===== config.mk =====
export PLATFORM = asap7
export DESIGN_NAME = stacked_eight_queen
export DESIGN_NICKNAME = d
export VERILOG_FILES = /design/src/rtl/eight_queen_pkg.sv /design/src/rtl/queen_conflict_check.sv /design/src/rtl/stacked_eight_queen.sv
export SDC_FILE = /design/constraint.sdc
export NUM_CORES = 1
export LEC_CHECK = 0
export ABC_AREA = 0
export BUFFER_PORTS_ARGS = -buffer_cell BUFx2_ASAP7_75t_R
export CAP_MARGIN = 20
export CORE_ASPECT_RATIO = 1.5
export CORE_UTILIZATION = 54
export CORNER = WC
export CTS_CLUSTER_DIAMETER = 15
export DETAILED_ROUTE_END_ITERATION = 8
export PLACE_DENSITY = 0.73
export RECOVER_POWER = 25
export SYNTH_ARGS = -nofsm -noshare
export SYNTH_HDL_FRONTEND = slang
export SYNTH_SLANG_ARGS = --single-unit

===== constraint.sdc =====
# times in ps, capacitances in fF
create_clock -name clk -period 830 [get_ports clk]
set_input_delay 41.5 -clock clk [delete_from_list [all_inputs] [get_ports clk]]
set_output_delay 41.5 -clock clk [all_outputs]
set_load 1 [all_outputs]

===== src/rtl/eight_queen_pkg.sv =====
// Shared types and constants for the stacked N-queens solver.
package eight_queen_pkg;

  localparam int unsigned MAX_N = 8;
  localparam int unsigned COL_W = 3;
  localparam int unsigned SP_W  = 4;

  typedef enum logic [1:0] {
    IDLE,
    SEARCH,
    ADVANCE,
    FINISH
  } state_t;

  typedef logic [MAX_N-1:0][COL_W-1:0] stack_t;

  function automatic logic [COL_W-1:0] abs_diff(input logic [COL_W-1:0] a,
                                                input logic [COL_W-1:0] b);
    return (a >= b) ? (a - b) : (b - a);
  endfunction

  function automatic logic [MAX_N-1:0] col_onehot(input logic [COL_W-1:0] c);
    return MAX_N'(1) << c;
  endfunction

endpackage


===== src/rtl/queen_conflict_check.sv =====
// Tests a candidate column against every queen already placed below the stack pointer.
module queen_conflict_check
  import eight_queen_pkg::*;
(
  input  stack_t           i_stack,
  input  logic [SP_W-1:0]  i_sp,
  input  logic [COL_W-1:0] i_col,
  output logic             o_conflict
);

  always_comb begin
    o_conflict = 1'b0;
    for (int unsigned i = 0; i < MAX_N; i++) begin
      if (SP_W'(i) < i_sp) begin
        if (i_stack[i] == i_col) begin
          o_conflict = 1'b1;
        end
        // Diagonal hit when column distance equals row distance.
        if ({1'b0, abs_diff(i_stack[i], i_col)} == (i_sp - SP_W'(i))) begin
          o_conflict = 1'b1;
        end
      end
    end
  end

endmodule


===== src/rtl/stacked_eight_queen.sv =====
// Backtracking N-queens accelerator; presents the found board one row per cycle.
// Optional build macro ALL_SOLUTIONS_EN: a start after a solution resumes to the next one.
module stacked_eight_queen
  import eight_queen_pkg::*;
#(
  parameter int unsigned N = 8
) (
  input  logic       clk,
  input  logic       user_reset,
  input  logic       start,
  output logic       ready,
  output logic       done,
  output logic       no_answer,
  output logic [7:0] out_bus
);

  localparam logic [COL_W-1:0] LAST_COL = COL_W'(N - 1);
  localparam logic [SP_W-1:0]  LAST_SP  = SP_W'(N - 1);

  state_t           r_state, w_state_nxt;
  stack_t           r_stack;
  logic [SP_W-1:0]  r_sp, w_sp_nxt;
  logic [COL_W-1:0] r_col, w_col_nxt;
  logic [COL_W-1:0] r_row, w_row_nxt;
  logic             r_no_answer, w_na_nxt;
  logic             r_start_q;
  logic             w_push;
  logic             w_conflict;
  logic             w_ready;
  logic             w_start_acc;
  logic [COL_W-1:0] w_pop_idx;
  logic [SP_W-1:0]  w_sp_m1;

  queen_conflict_check u_check (
    .i_stack    (r_stack),
    .i_sp       (r_sp),
    .i_col      (r_col),
    .o_conflict (w_conflict)
  );

  assign w_ready     = (r_state == IDLE) || (r_state == FINISH);
  assign w_start_acc = start && !r_start_q && w_ready;
  assign w_sp_m1     = r_sp - SP_W'(1);
  assign w_pop_idx   = COL_W'(w_sp_m1);

  always_ff @(posedge clk or negedge user_reset) begin
    if (!user_reset) begin
      r_state     <= IDLE;
      r_sp        <= '0;
      r_col       <= '0;
      r_row       <= '0;
      r_no_answer <= 1'b0;
      r_start_q   <= 1'b0;
    end else begin
      r_state     <= w_state_nxt;
      r_sp        <= w_sp_nxt;
      r_col       <= w_col_nxt;
      r_row       <= w_row_nxt;
      r_no_answer <= w_na_nxt;
      r_start_q   <= start;
    end
  end

  always_ff @(posedge clk or negedge user_reset) begin
    if (!user_reset) begin
      r_stack <= '0;
    end else if (w_push) begin
      r_stack[COL_W'(r_sp)] <= r_col;
    end
  end

  always_comb begin
    w_state_nxt = r_state;
    w_sp_nxt    = r_sp;
    w_col_nxt   = r_col;
    w_row_nxt   = r_row;
    w_na_nxt    = r_no_answer;
    w_push      = 1'b0;
    unique case (r_state)
      IDLE: begin
        if (w_start_acc) begin
          w_state_nxt = SEARCH;
          w_sp_nxt    = '0;
          w_col_nxt   = '0;
          w_na_nxt    = 1'b0;
        end
      end
      SEARCH: begin
        if (!w_conflict) begin
          w_push    = 1'b1;
          w_sp_nxt  = r_sp + SP_W'(1);
          w_col_nxt = '0;
          if (r_sp == LAST_SP) begin
            w_state_nxt = FINISH;
            w_na_nxt    = 1'b0;
            w_row_nxt   = '0;
          end
        end else if (r_col != LAST_COL) begin
          w_col_nxt = r_col + COL_W'(1);
        end else if (r_sp == '0) begin
          w_state_nxt = FINISH;
          w_na_nxt    = 1'b1;
          w_row_nxt   = '0;
        end else begin
          w_sp_nxt    = w_sp_m1;
          w_col_nxt   = r_stack[w_pop_idx];
          w_state_nxt = ADVANCE;
        end
      end
      ADVANCE: begin
        if (r_col != LAST_COL) begin
          w_col_nxt   = r_col + COL_W'(1);
          w_state_nxt = SEARCH;
        end else if (r_sp == '0) begin
          w_state_nxt = FINISH;
          w_na_nxt    = 1'b1;
          w_row_nxt   = '0;
        end else begin
          w_sp_nxt  = w_sp_m1;
          w_col_nxt = r_stack[w_pop_idx];
        end
      end
      FINISH: begin
        w_row_nxt = (r_row == LAST_COL) ? '0 : r_row + COL_W'(1);
        if (w_start_acc) begin
          w_state_nxt = SEARCH;
          w_sp_nxt    = '0;
          w_col_nxt   = '0;
          w_na_nxt    = 1'b0;
`ifdef ALL_SOLUTIONS_EN
          // Resume: treat the top queen as conflicting so ADVANCE moves past this board.
          if (!r_no_answer) begin
            w_state_nxt = ADVANCE;
            w_sp_nxt    = w_sp_m1;
            w_col_nxt   = r_stack[w_pop_idx];
          end
`endif
        end
      end
      default: w_state_nxt = IDLE;
    endcase
  end

  assign ready     = w_ready;
  assign done      = (r_state == FINISH);
  assign no_answer = (r_state == FINISH) && r_no_answer;
  assign out_bus   = ((r_state == FINISH) && !r_no_answer) ? col_onehot(r_stack[r_row]) : '0;

endmodule


# After elaboration in Yosys (flattened, before gate mapping)
# Index checks and enable logic that the tools add are counted.
[word_totals]
regBits = 38
input_bits = 3
output_inout_bits = 11
elab_cells = 174
[classes]
add_sub_neg = 26
n_lt_le_gt_ge = 20
n_eq_ne = 26
shifts = 1
n_mux = 72
reduce_logical = 15
[op_table]
columns = ["op", "count"]
rows = [
  ["3-bit two-way mux", 20],
  ["3-bit subtractor", 16],
  ["3-bit by 4-bit == test with 1-bit output", 8],
  ["1-bit two-way mux", 32],
  ["24-bit bitwise mux", 1],
  ["3-bit == test", 8],
  ["3-bit >= comparator", 8],
  ["3-bit binary-select mux with 3-bit select", 2],
  ["3-bit one-hot mux with 3 select lines", 2],
  ["3-bit by 4-bit less-than comparator with 1-bit output, first input constant", 4],
  ["4-bit two-way mux", 4],
  ["4-bit by 3-bit subtractor with 4-bit output, second input constant", 4],
  ["3-bit by 4-bit less-than comparator with 1-bit output, second input constant", 3],
  ["2-bit two-way mux", 6],
  ["3-bit inequality test, second input constant", 4],
  ["4-bit one-hot mux with 3 select lines", 1],
  ["3-bit demux with 3-bit select", 1],
  ["1-bit by 4-bit less-than comparator with 1-bit output, first input constant", 2],
  ["2-bit by 4-bit less-than comparator with 1-bit output, first input constant", 2],
  ["8-bit two-way mux", 1],
  ["1-bit by 3-bit << shifter with 8-bit output, first input constant", 1],
  ["4-bit by 2-bit subtractor with 4-bit output, second input constant", 2],
  ["3-bit by 1-bit adder with 3-bit output, second input constant", 2],
  ["2-bit one-hot mux with 3 select lines", 1],
  ["18 further kinds", 25],
]

# Longest topological paths before layout
# Gate-level depths: netlist of run 1.
[logic_depth]
word_depth = 28
depth_mapped = 16
depth_no_buf = 12

# Cells and area by module
# A second synthesis of run 1 with hierarchy kept.
[unflattened]
cells_unflattened = 579
area_unflattened_um2 = 68.293
[by_module_without_submodules]
columns = ["mod", "n_inst", "cells_per_inst", "area_each_um2", "seq_area_each_um2"]
rows = [
  ["stacked_eight_queen", 1, 302, 38.331, 14.405],
  ["queen_conflict_check", 1, 277, 29.962, 0.000],
]

# Worst setup path after synthesis of run 1
# Ideal clock, no wire load.
[synth_timing]
kind = "register to register"
from = "reg r_col[1]"
to = "reg r_sp[0]"
setup_time_ps = 38.3
t_arrival_ps = 704.4
slack_ps = 87.3
path_stages_with_launch = 15
n_path_buf = 5
path_cell_list = "DFFASRHQNx1 > BUFx4f > INVx2 > BUFx4f > BUFx4f > FAx1 > OA21x2 > XNOR2x2 > OR4x1 > AO22x1 > AND3x1 > BUFx3 > BUFx3 > OR3x1 > AOI22x1"
[synth_via]
elab_chain_cells = 28
elab_cells_between_ends = 76
[synth_lines]
columns = ["item", "line", "rtl"]
rows = [
  ["start, declared", "stacked_eight_queen.sv:23", "logic [COL_W-1:0] r_col, w_col_nxt;"],
  ["start signal, assigned", "stacked_eight_queen.sv:57", "r_col <= w_col_nxt;"],
  ["3-bit subtractor or 3-bit >= comparator (tied branches)", "eight_queen_pkg.sv:19", "return (a >= b) ? (a - b) : (b - a);"],
  ["3-bit two-way mux", "eight_queen_pkg.sv:19", ""],
  ["3-bit by 4-bit == test with 1-bit output", "queen_conflict_check.sv:19", "if ({1'b0, abs_diff(i_stack[i], i_col)} == (i_sp - SP_W'(i))) begin"],
  ["1-bit two-way mux", "queen_conflict_check.sv:19", ""],
  ["1-bit two-way mux", "queen_conflict_check.sv:14", "if (SP_W'(i) < i_sp) begin"],
  ["1-bit two-way mux", "queen_conflict_check.sv:15", "if (i_stack[i] == i_col) begin"],
  ["1-bit two-way mux", "queen_conflict_check.sv:19", ""],
  ["1-bit two-way mux", "queen_conflict_check.sv:14", ""],
  ["[12 not listed]", "--", ""],
  ["1-bit two-way mux", "queen_conflict_check.sv:15", ""],
  ["1-bit two-way mux", "queen_conflict_check.sv:19", ""],
  ["1-bit two-way mux", "queen_conflict_check.sv:14", ""],
  ["1-bit two-way mux", "queen_conflict_check.sv:15", ""],
  ["1-bit two-way mux", "queen_conflict_check.sv:19", ""],
  ["1-bit two-way mux", "queen_conflict_check.sv:14", ""],
  ["4-bit two-way mux", "stacked_eight_queen.sv:89", "if (!w_conflict) begin"],
  ["4-bit one-hot mux with 3 select lines *", "stacked_eight_queen.sv:79", "unique case (r_state)"],
  ["end signal, assigned", "stacked_eight_queen.sv:56", "r_sp <= w_sp_nxt;"],
  ["end, declared", "stacked_eight_queen.sv:22", "logic [SP_W-1:0] r_sp, w_sp_nxt;"],
]
# Mark *: on every way between the ends. The rest lies on a longest branch, timed or not.
# A chain may end at the register's enable or synchronous reset.

# Worst setup path in the final report of run 1
[layout_timing]
from = "reg r_col[0]"
to = "reg r_sp[0]"
# Same word-level chain as after synthesis.

==> summary.txt, run 1 <==
outcome: complete, no violations
# diodes: 0
Crit Path Max Fanout: 34
# IOs: 14
Mapped Area: 71.4 um2
Clk Latency, worst-skew pair: 85 ps
ys async rst share: 100%
Netlist cell types: 43
fin crit period: 764 ps
area leader, netlist: DFFASRHQNx1
total track usage: 11.3%
GR Overflow Total: 0
Yosys Warn Count: 1
most frequent CP cell: OR4x1
M3 Use GR: 26.1%
type of the most critical hold path: in -> reg
post-synthesis sequential area ratio: 20.2%
clk_skew: 6.21 ps
Slew HR: 28.4%
Synth Register Bits: 38
largest net degree at the start of global routing: 38
CTS sink count: 38
CP cell instances: BUFx5 -> AND2x2 -> FAx1 -> OR4x1 -> OA21x2 -> XNOR2x2 -> OR4x1 -> AO22x1 -> AND3x1 -> BUFx6f -> OR3x1 -> AOI22x1
Vias: 5855
endpoint class of the critical path: flip-flop
std cell rows: 51
Port Buffers: 13
GP Congestion: 0.615
M2 GRT Util: 23.9%
Final HPWL DP: 1270 um
Core Footprint: 129 um2
critical path startpoint category: flip-flop
GR Util M4: 1.20%
fmax: 1310 MHz
post-CTS setup buffers: 0
ranking of synthesized cells by area: DFFASRHQNx1 (20%), OA211x2 (7.7%), XNOR2x2 (5.8%), AND2x2 (5.4%), NAND2x1 (5.4%)
# setup viols final: 0
Final nets: 617
DR iter-0 viols: 119
Post-Route WL: 1700 um
first-pass iteration count of the detailed router: 4
GR peak layer: M3
syn_area_per_cell: 0.122 um2
H-tree Lvls: 2
Finished Cell Area: 75.6 um2
final worst-path cycle share: 92.0%
fraction of layout cells with a size suffix above 1: 36.7%
DRC: 0
critical path's top delay family: simple AND/OR/NAND/NOR gates
CTS tree: built
Worst EP arrival: 815 ps
MaxCap Viol Count: 0
Worst EP required: 881 ps
vias in the first global route: 5143
top-area cell type share of the netlist area: 20.2%
Area Growth Syn to Fin: 5.78%
filler instances: 708
Final ANT Viol Nets: 0
Post-synth top flop: DFFASRHQNx1
Critical path buffers and inverters: 2
pins over their slew limit: 0
fin util: 58.7%
Cells after Synth: 584
Worst path max stage delay: 100 ps
Max clock buf depth: 2
RSZ-0062 raised after global routing: false
Least-Margin Pin Slew: 229 ps
first-pass GRT wire length: 2620 um
Hold WS: 8.14 ps
Die Ht: 16.1 um
Die X: 11.4 um
DIE AREA: 183 um2
slowest CP cell: DFFASRHQNx1
Inserted Clock Buffers: 5
vias per inst: 8.21
Crit Path Category: reg -> reg
DR WL/cell: 2.39 um
final hold viol count: 0
clock root buffer: BUFx4
Initial Utilization: 55.5%
clk slew on worst S/H paths: 40 ps
DP Area: 74.3 um2
Fin Setup TNS: 0 ps
[per-stage QoR]
step / instances / setup WS (ps)
after floorplan: 621 / 87.3
after global placement: 701 / 90.7
after detailed placement: 701 / 79.4
after CTS: 713 / 77.1
after global routing: 713 / 48.1
final: 713 / 66.3
[sequential cells by signal, indices dropped and copies added, names as in the netlist]
signal and count:
r_row 3, r_no_answer 1, r_stack 24, r_col 3, r_state 2, r_start_q 1
r_sp 4
[kinds of logic (layout without fill, tap and decap cells)]
family,count (synthesis),in the layout,synth area share (%)
AOI/OAI and AO/OA,179,179,30.6
adders and majority gates,10,10,2.25
buffers and inverters,94,84,8.25
DFF,38,38,20.2
other,1,38,0.0612
and+or+nand+nor,219,219,29.0
xor gates and xnor gates,43,43,9.74
[cells in the final DEF, fill, tap and decap left out, types with 13 or more instances in the layout]
cell type    instances
NAND2x1             44
AO21x1              25
XOR2x2              13
INVx1               44
XNOR2x2             26
OR4x1               13
AND4x1              19
NOR2x1              27
TIEHIx1             38
AND2x2              44
OA211x2             47
AOI21x1             28
OAI21x1             14
DFFASRHQNx1         38
AND3x1              26
OR3x1               20
OA21x2              24
BUFx2               23
[synth_stat cells (14+ instances only)]
master / count
AND4x1: 19
DFFASRHQNx1: 38
OAI21x1: 14
XNOR2x2: 26
OR3x1: 20
NOR2x1: 27
AND2x2: 44
OA211x2: 47
OA21x2: 24
BUFx2: 38
INVx1: 44
AOI21x1: 28
AO21x1: 25
AND3x1: 26
NAND2x1: 44
[tightest hold or removal path: stages]
cell and delay (ps):
BUFx2 23, BUFx2 28, BUFx2 28
[cell type report]
cell class                      instances  area [um2]  area share, %
Tap cell                              102        2.97           3.94
Inverter                               46        2.04           2.70
Clock buffer                            7       0.889           1.18
Tie cell                               38        1.66           2.20
Sequential cell                        38        14.4           19.1
Multi-Input combinational cell        451        51.1           67.6
Clock inverter                          1      0.0875          0.116
Timing Repair Buffer                   30        2.41           3.18
[layer usage]
layer	wire, um	part of all wire, %
M6	0	0
M4	139	8.2
M5	46	2.7
M3	962	56
M2	556	33
M7	0	0
[worst paths after layout]
check / from / slack [ps] / cells past startpoint / to
max reg2reg: r_col[0] / 66 / 12 / r_sp[0]
min: start / 8 / 3 / r_start_q
min reg2reg: r_stack[8] / 98 / 1 / r_stack[8]
max: r_col[0] / 66 / 12 / r_sp[0]
min in group asynchronous: user_reset / 23 / 3 / r_state[1]
max in group asynchronous: user_reset / 765 / 3 / r_stack[16]
[timing repair]
action                    4_1_cts  5_1_grt
hold endpoints to repair       20        0
gates resized for setup         0        0
hold buffers                    4        0
Power of run 1 is left out: the tool's default activity adds up to more than one toggle a clock period on the data nets, which glitch-free logic cannot reach.
==> run 2, diff against run 1 <==
--- a/config.mk
+++ b/config.mk
@@ -6,14 +6,14 @@
 export NUM_CORES = 1
 export LEC_CHECK = 0
 export ABC_AREA = 0
-export BUFFER_PORTS_ARGS = -buffer_cell BUFx2_ASAP7_75t_R
-export CAP_MARGIN = 20
+export CAP_MARGIN = 10
 export CORE_ASPECT_RATIO = 1.5
 export CORE_UTILIZATION = 54
 export CORNER = WC
 export CTS_CLUSTER_DIAMETER = 15
 export DETAILED_ROUTE_END_ITERATION = 8
-export PLACE_DENSITY = 0.73
+export DONT_BUFFER_PORTS = 1
+export PLACE_DENSITY = 0.72
 export RECOVER_POWER = 25
 export SYNTH_ARGS = -nofsm -noshare
 export SYNTH_HDL_FRONTEND = slang
==> run 2 against run 1 <==
Compared with the run above:
- utilization is 0.65 points lower
- clock-buffer cell count decreased by 2
- global-route usage is 0.10 points higher
- first-iteration DRC count decreased by 7.6%
- sequential share of layout area increased by 0.21 points
- register-to-register slack got worse by 11 ps
- worst hold slack improved by 1.8 ps
- design area down 1.1%
- worst setup slack worse by 11 ps
- die area is the same
- critical path type unchanged
==> summary.txt, run 2 (same netlist as run 1, synthesis figures left out) <==
DRC: 0
RSZ-0062 raised after global routing: false
fin crit period: 774 ps
CTS tree: built
slowest CP cell: DFFASRHQNx1
Die Ht: 16.1 um
final worst-path cycle share: 93.3%
Critical path buffers and inverters: 2
clk_skew: 6.28 ps
post-CTS setup buffers: 0
max reg flops: 24
Worst EP arrival: 835 ps
critical path depth: 12
Least-Margin Pin Slew: 271 ps
critical path's top delay family: simple AND/OR/NAND/NOR gates
worst slack at placement: 73.3 ps
Crit Path Category: reg -> reg
filler instances: 727
clock root buffer: BUFx4
Max clock buf depth: 2
endpoint class of the critical path: flip-flop
DR iter-0 viols: 110
Area Growth Syn to Fin: 4.61%
clk slew on worst S/H paths: 39 ps
pins over their slew limit: 0
Inserted Clock Buffers: 5
Worst EP required: 890 ps
fmax: 1290 MHz
Slew HR: 15.4%
final hold viol count: 0
Crit Path Max Fanout: 31
largest net degree at the start of global routing: 39
commonest non-fill, non-tap cell in the layout: OA211x2
MaxCap Viol Count: 0
Post-Route WL: 1710 um
Initial Utilization: 55.5%
GR Overflow Total: 0
Die X: 11.4 um
total track usage: 11.4%
Multi-input gate area: 51.1 um2
HP Start: start
Hold EP: r_start_q
Final HPWL DP: 1270 um
std cell rows: 51
DIE AREA: 183 um2
fraction of layout cells with a size suffix above 1: 35.8%
vias per inst: 8.01
DR WL/cell: 2.43 um
CTS sink count: 38
fin util: 58.1%
Port Buffers: 0
# diodes: 0
vias in the first global route: 4973
first-pass iteration count of the detailed router: 4
GP Congestion: 0.605
Reg-to-Reg Start: r_col[0]
R2R Setup Slk: 56 ps
hold depth: 3
# setup viols final: 0
# IOs: 14
Clk Latency, worst-skew pair: 85 ps
type of the most critical hold path: in -> reg
biggest regs: r_stack x24, r_sp x4
r2r worst-path depth: 12
outcome: complete, no violations
Biggest register: r_stack
Fin Setup TNS: 0 ps
Worst path max stage delay: 99 ps
Hold-fix buffers, CTS: 7
critical path startpoint category: flip-flop
Reg area: 14.4 um2
Final WS setup: 55.7 ps
first-pass GRT wire length: 2630 um
Vias: 5649
Final nets: 609
Critical R2R Capture: r_col[0]
H-tree Lvls: 2
Final ANT Viol Nets: 0
CP cell instances: BUFx3 -> AND2x2 -> FAx1 -> OR4x1 -> OA21x2 -> XNOR2x2 -> OR4x1 -> AO22x1 -> AND3x1 -> BUFx3 -> OAI21x1 -> AO32x1
Core Footprint: 129 um2
commonest cells after routing, fill and taps aside: OA211x2 (47), INVx1 (44), AND2x2 (44), NAND2x1 (44)
==> run 2: cell types whose count changed in the layout (fill, tap and decap cells not counted) <==
cell / change
BUFx6f: -1
INVx5: +1
BUFx5: +1
BUFx2: -8
INVx3: +2
BUFx10: -1
BUFx8: -1
INVx4: -1
==> run 2: worst max path at each step <==
| stage | startpoint | slack (ps) | endpoint |
|---|---|---|---|
| floorplan | r_col[1] | 87 | r_sp[0] |
| global placement | r_col[0] | 82 | r_col[1] |
| detailed placement | r_col[0] | 73 | r_col[0] |
| CTS | r_col[0] | 72 | r_sp[2] |
| global route | r_col[0] | 34 | r_col[0] |
| finish | r_col[0] | 56 | r_col[0] |
==> run 2: cell type report <==
cell class,instances,share of cell area (%)
Tie cell,38,2.22
Clock inverter,3,0.332
Timing Repair Buffer,22,2.40
Sequential cell,38,19.3
Clock buffer,5,0.683
Tap cell,102,3.98
Inverter,46,2.73
Multi-Input combinational cell,451,68.4
==> run 2: per-layer routing <==
metal	vias up	global-route usage [%]	wire length [um]
M7	-	0	0
M6	0	0	0
M5	0	1.92	23
M4	17	1.27	136
M3	347	26.2	978
M2	3216	25.0	575
M1	2069	-	-
==> run 2: per-stage QoR <==
stage,cell area (um2),hold WS (ps),std cells
floorplan,73.0,13.3,621
global placement,73.5,14.2,690
detailed placement,73.5,14.2,690
CTS,74.9,8.18,705
global route,74.7,6.45,705
finish,74.7,9.99,705
==> run 2: worst min-delay path: stages <==
cell and delay [ps]:
BUFx2 23, BUFx2 29, BUFx2 28
Power of run 2 is left out for the same reason.
==> run 3, diff against run 2 <==
==> constraint.sdc (replaced) <==
# times in ps, capacitances in fF
create_clock -name clk -period 830 [get_ports clk]
set_input_delay 249 -clock clk [delete_from_list [all_inputs] [get_ports clk]]
set_output_delay 249 -clock clk [all_outputs]
set_load 1 [all_outputs]
==> run 3 against run 2 <==
Compared with the run above:
- critical path depth decreased by 5
- highest routed layer unchanged
- register-to-register slack worse by 6 ps
- clock-buffer cell count did not move
- largest cell class unchanged
- fmax fell by 3.5%
- sequential cell count unchanged
==> summary.txt, run 3 (same netlist as run 1, synthesis figures left out) <==
Area Growth Syn to Fin: 4.31%
DR WL/cell: 2.44 um
fin crit period: 803 ps
GR Overflow Total: 0
Clk Latency, worst-skew pair: 84 ps
fraction of layout cells with a size suffix above 1: 35.4%
commonest non-fill, non-tap cell in the layout: OA211x2
Vias: 5654
max reg flops: 24
vias in the first global route: 4982
Final nets: 605
# setup viols final: 0
Worst EP required: 581 ps
vias per inst: 8.07
Inserted Clock Buffers: 5
DP Area: 73.7 um2
DIE AREA: 183 um2
GP Congestion: 0.596
Crit Path Max Fanout: 13
outcome: complete, no violations
total track usage: 11.4%
Finished Cell Area: 74.5 um2
Hold-fix buffers, CTS: 0
commonest cells after routing, fill and taps aside: OA211x2 (47), INVx1 (44), AND2x2 (44), NAND2x1 (44)
hold depth: 1
final worst-path cycle share: 96.7%
Final HPWL DP: 1280 um
Initial Utilization: 55.5%
Hold WS: 96.5 ps
type of the most critical hold path: reg -> reg
Die X: 11.4 um
r2r worst-path depth: 12
MaxCap Viol Count: 0
# diodes: 0
Die Ht: 16.1 um
pins over their slew limit: 0
Biggest register: r_stack
std cell rows: 51
# IOs: 14
endpoint class of the critical path: primary output
Final ANT Viol Nets: 0
RSZ-0062 raised after global routing: false
DRC: 0
Slew HR: 24.9%
first-pass GRT wire length: 2640 um
Core Footprint: 129 um2
critical path startpoint category: flip-flop
Port Buffers: 0
final hold viol count: 0
filler instances: 697
DR iter-0 viols: 123
fmax: 1250 MHz
clock root buffer: BUFx4
biggest regs: r_stack x24, r_sp x4
first-pass iteration count of the detailed router: 4
Crit Path Category: reg -> out
largest net degree at the start of global routing: 39
post-CTS setup buffers: 0
# resized after CTS: 0
clk slew on worst S/H paths: 38 ps
H-tree Lvls: 2
Least-Margin Pin Slew: 240 ps
CTS sink count: 38
Max clock buf depth: 2
clk_skew: 6.16 ps
Post-Route WL: 1710 um
Fin Setup TNS: 0 ps
CTS tree: built
Worst EP arrival: 554 ps
## run 3: critical path, cell delays in order, from the launching register on
cell and delay [ps]:
DFFASRHQNx1 162, INVx1 49, OA211x2 70, AO21x1 35
OA21x2 40, INVx1 14, AND3x1 51, AND3x1 48
## run 3: area by class of cell
| type | instances | area [um2] | area share [%] |
|---|---|---|---|
| Sequential cell | 38 | 14.4 | 19.3 |
| Clock inverter | 3 | 0.248 | 0.333 |
| Tie cell | 38 | 1.66 | 2.23 |
| Tap cell | 102 | 2.97 | 3.99 |
| Timing Repair Buffer | 18 | 1.57 | 2.11 |
| Clock buffer | 5 | 0.510 | 0.685 |
| Multi-Input combinational cell | 451 | 51.1 | 68.6 |
| Inverter | 46 | 2.04 | 2.74 |
## run 3: path summary, 6_finish.rpt
kind | slack (ps) | startpoint | endpoint
worst min register to register | 96 | r_stack[8] | r_stack[8]
max in group asynchronous | 684 | user_reset | r_stack[13]
min in group asynchronous | 123 | user_reset | r_stack[23]
worst max-delay path | 27 | r_row[1] | out_bus[1]
worst min-delay path | 96 | r_stack[8] | r_stack[8]
worst max register to register | 49 | r_col[0] | r_sp[2]
## run 3: layer usage
metal	track usage [%]	vias up	share of wire (%)	routed length [um]
M1	-	2061	-	-
M2	24.4	3176	33	557
M3	25.7	376	55	944
M4	1.38	41	8.9	152
M5	3.27	0	3.4	59
M6	0	0	0	0
M7	0	-	0	0
## run 3: stage by stage
stage               std cells  setup WS (ps)  util, %
floorplan                 621           87.3        -
global placement          693           76.4     57.3
detailed placement        693           63.5     57.3
CTS                       701           32.1     57.9
global route              701           14.4     57.9
finish                    701           27.2     57.9
Power of run 3 is left out for the same reason.
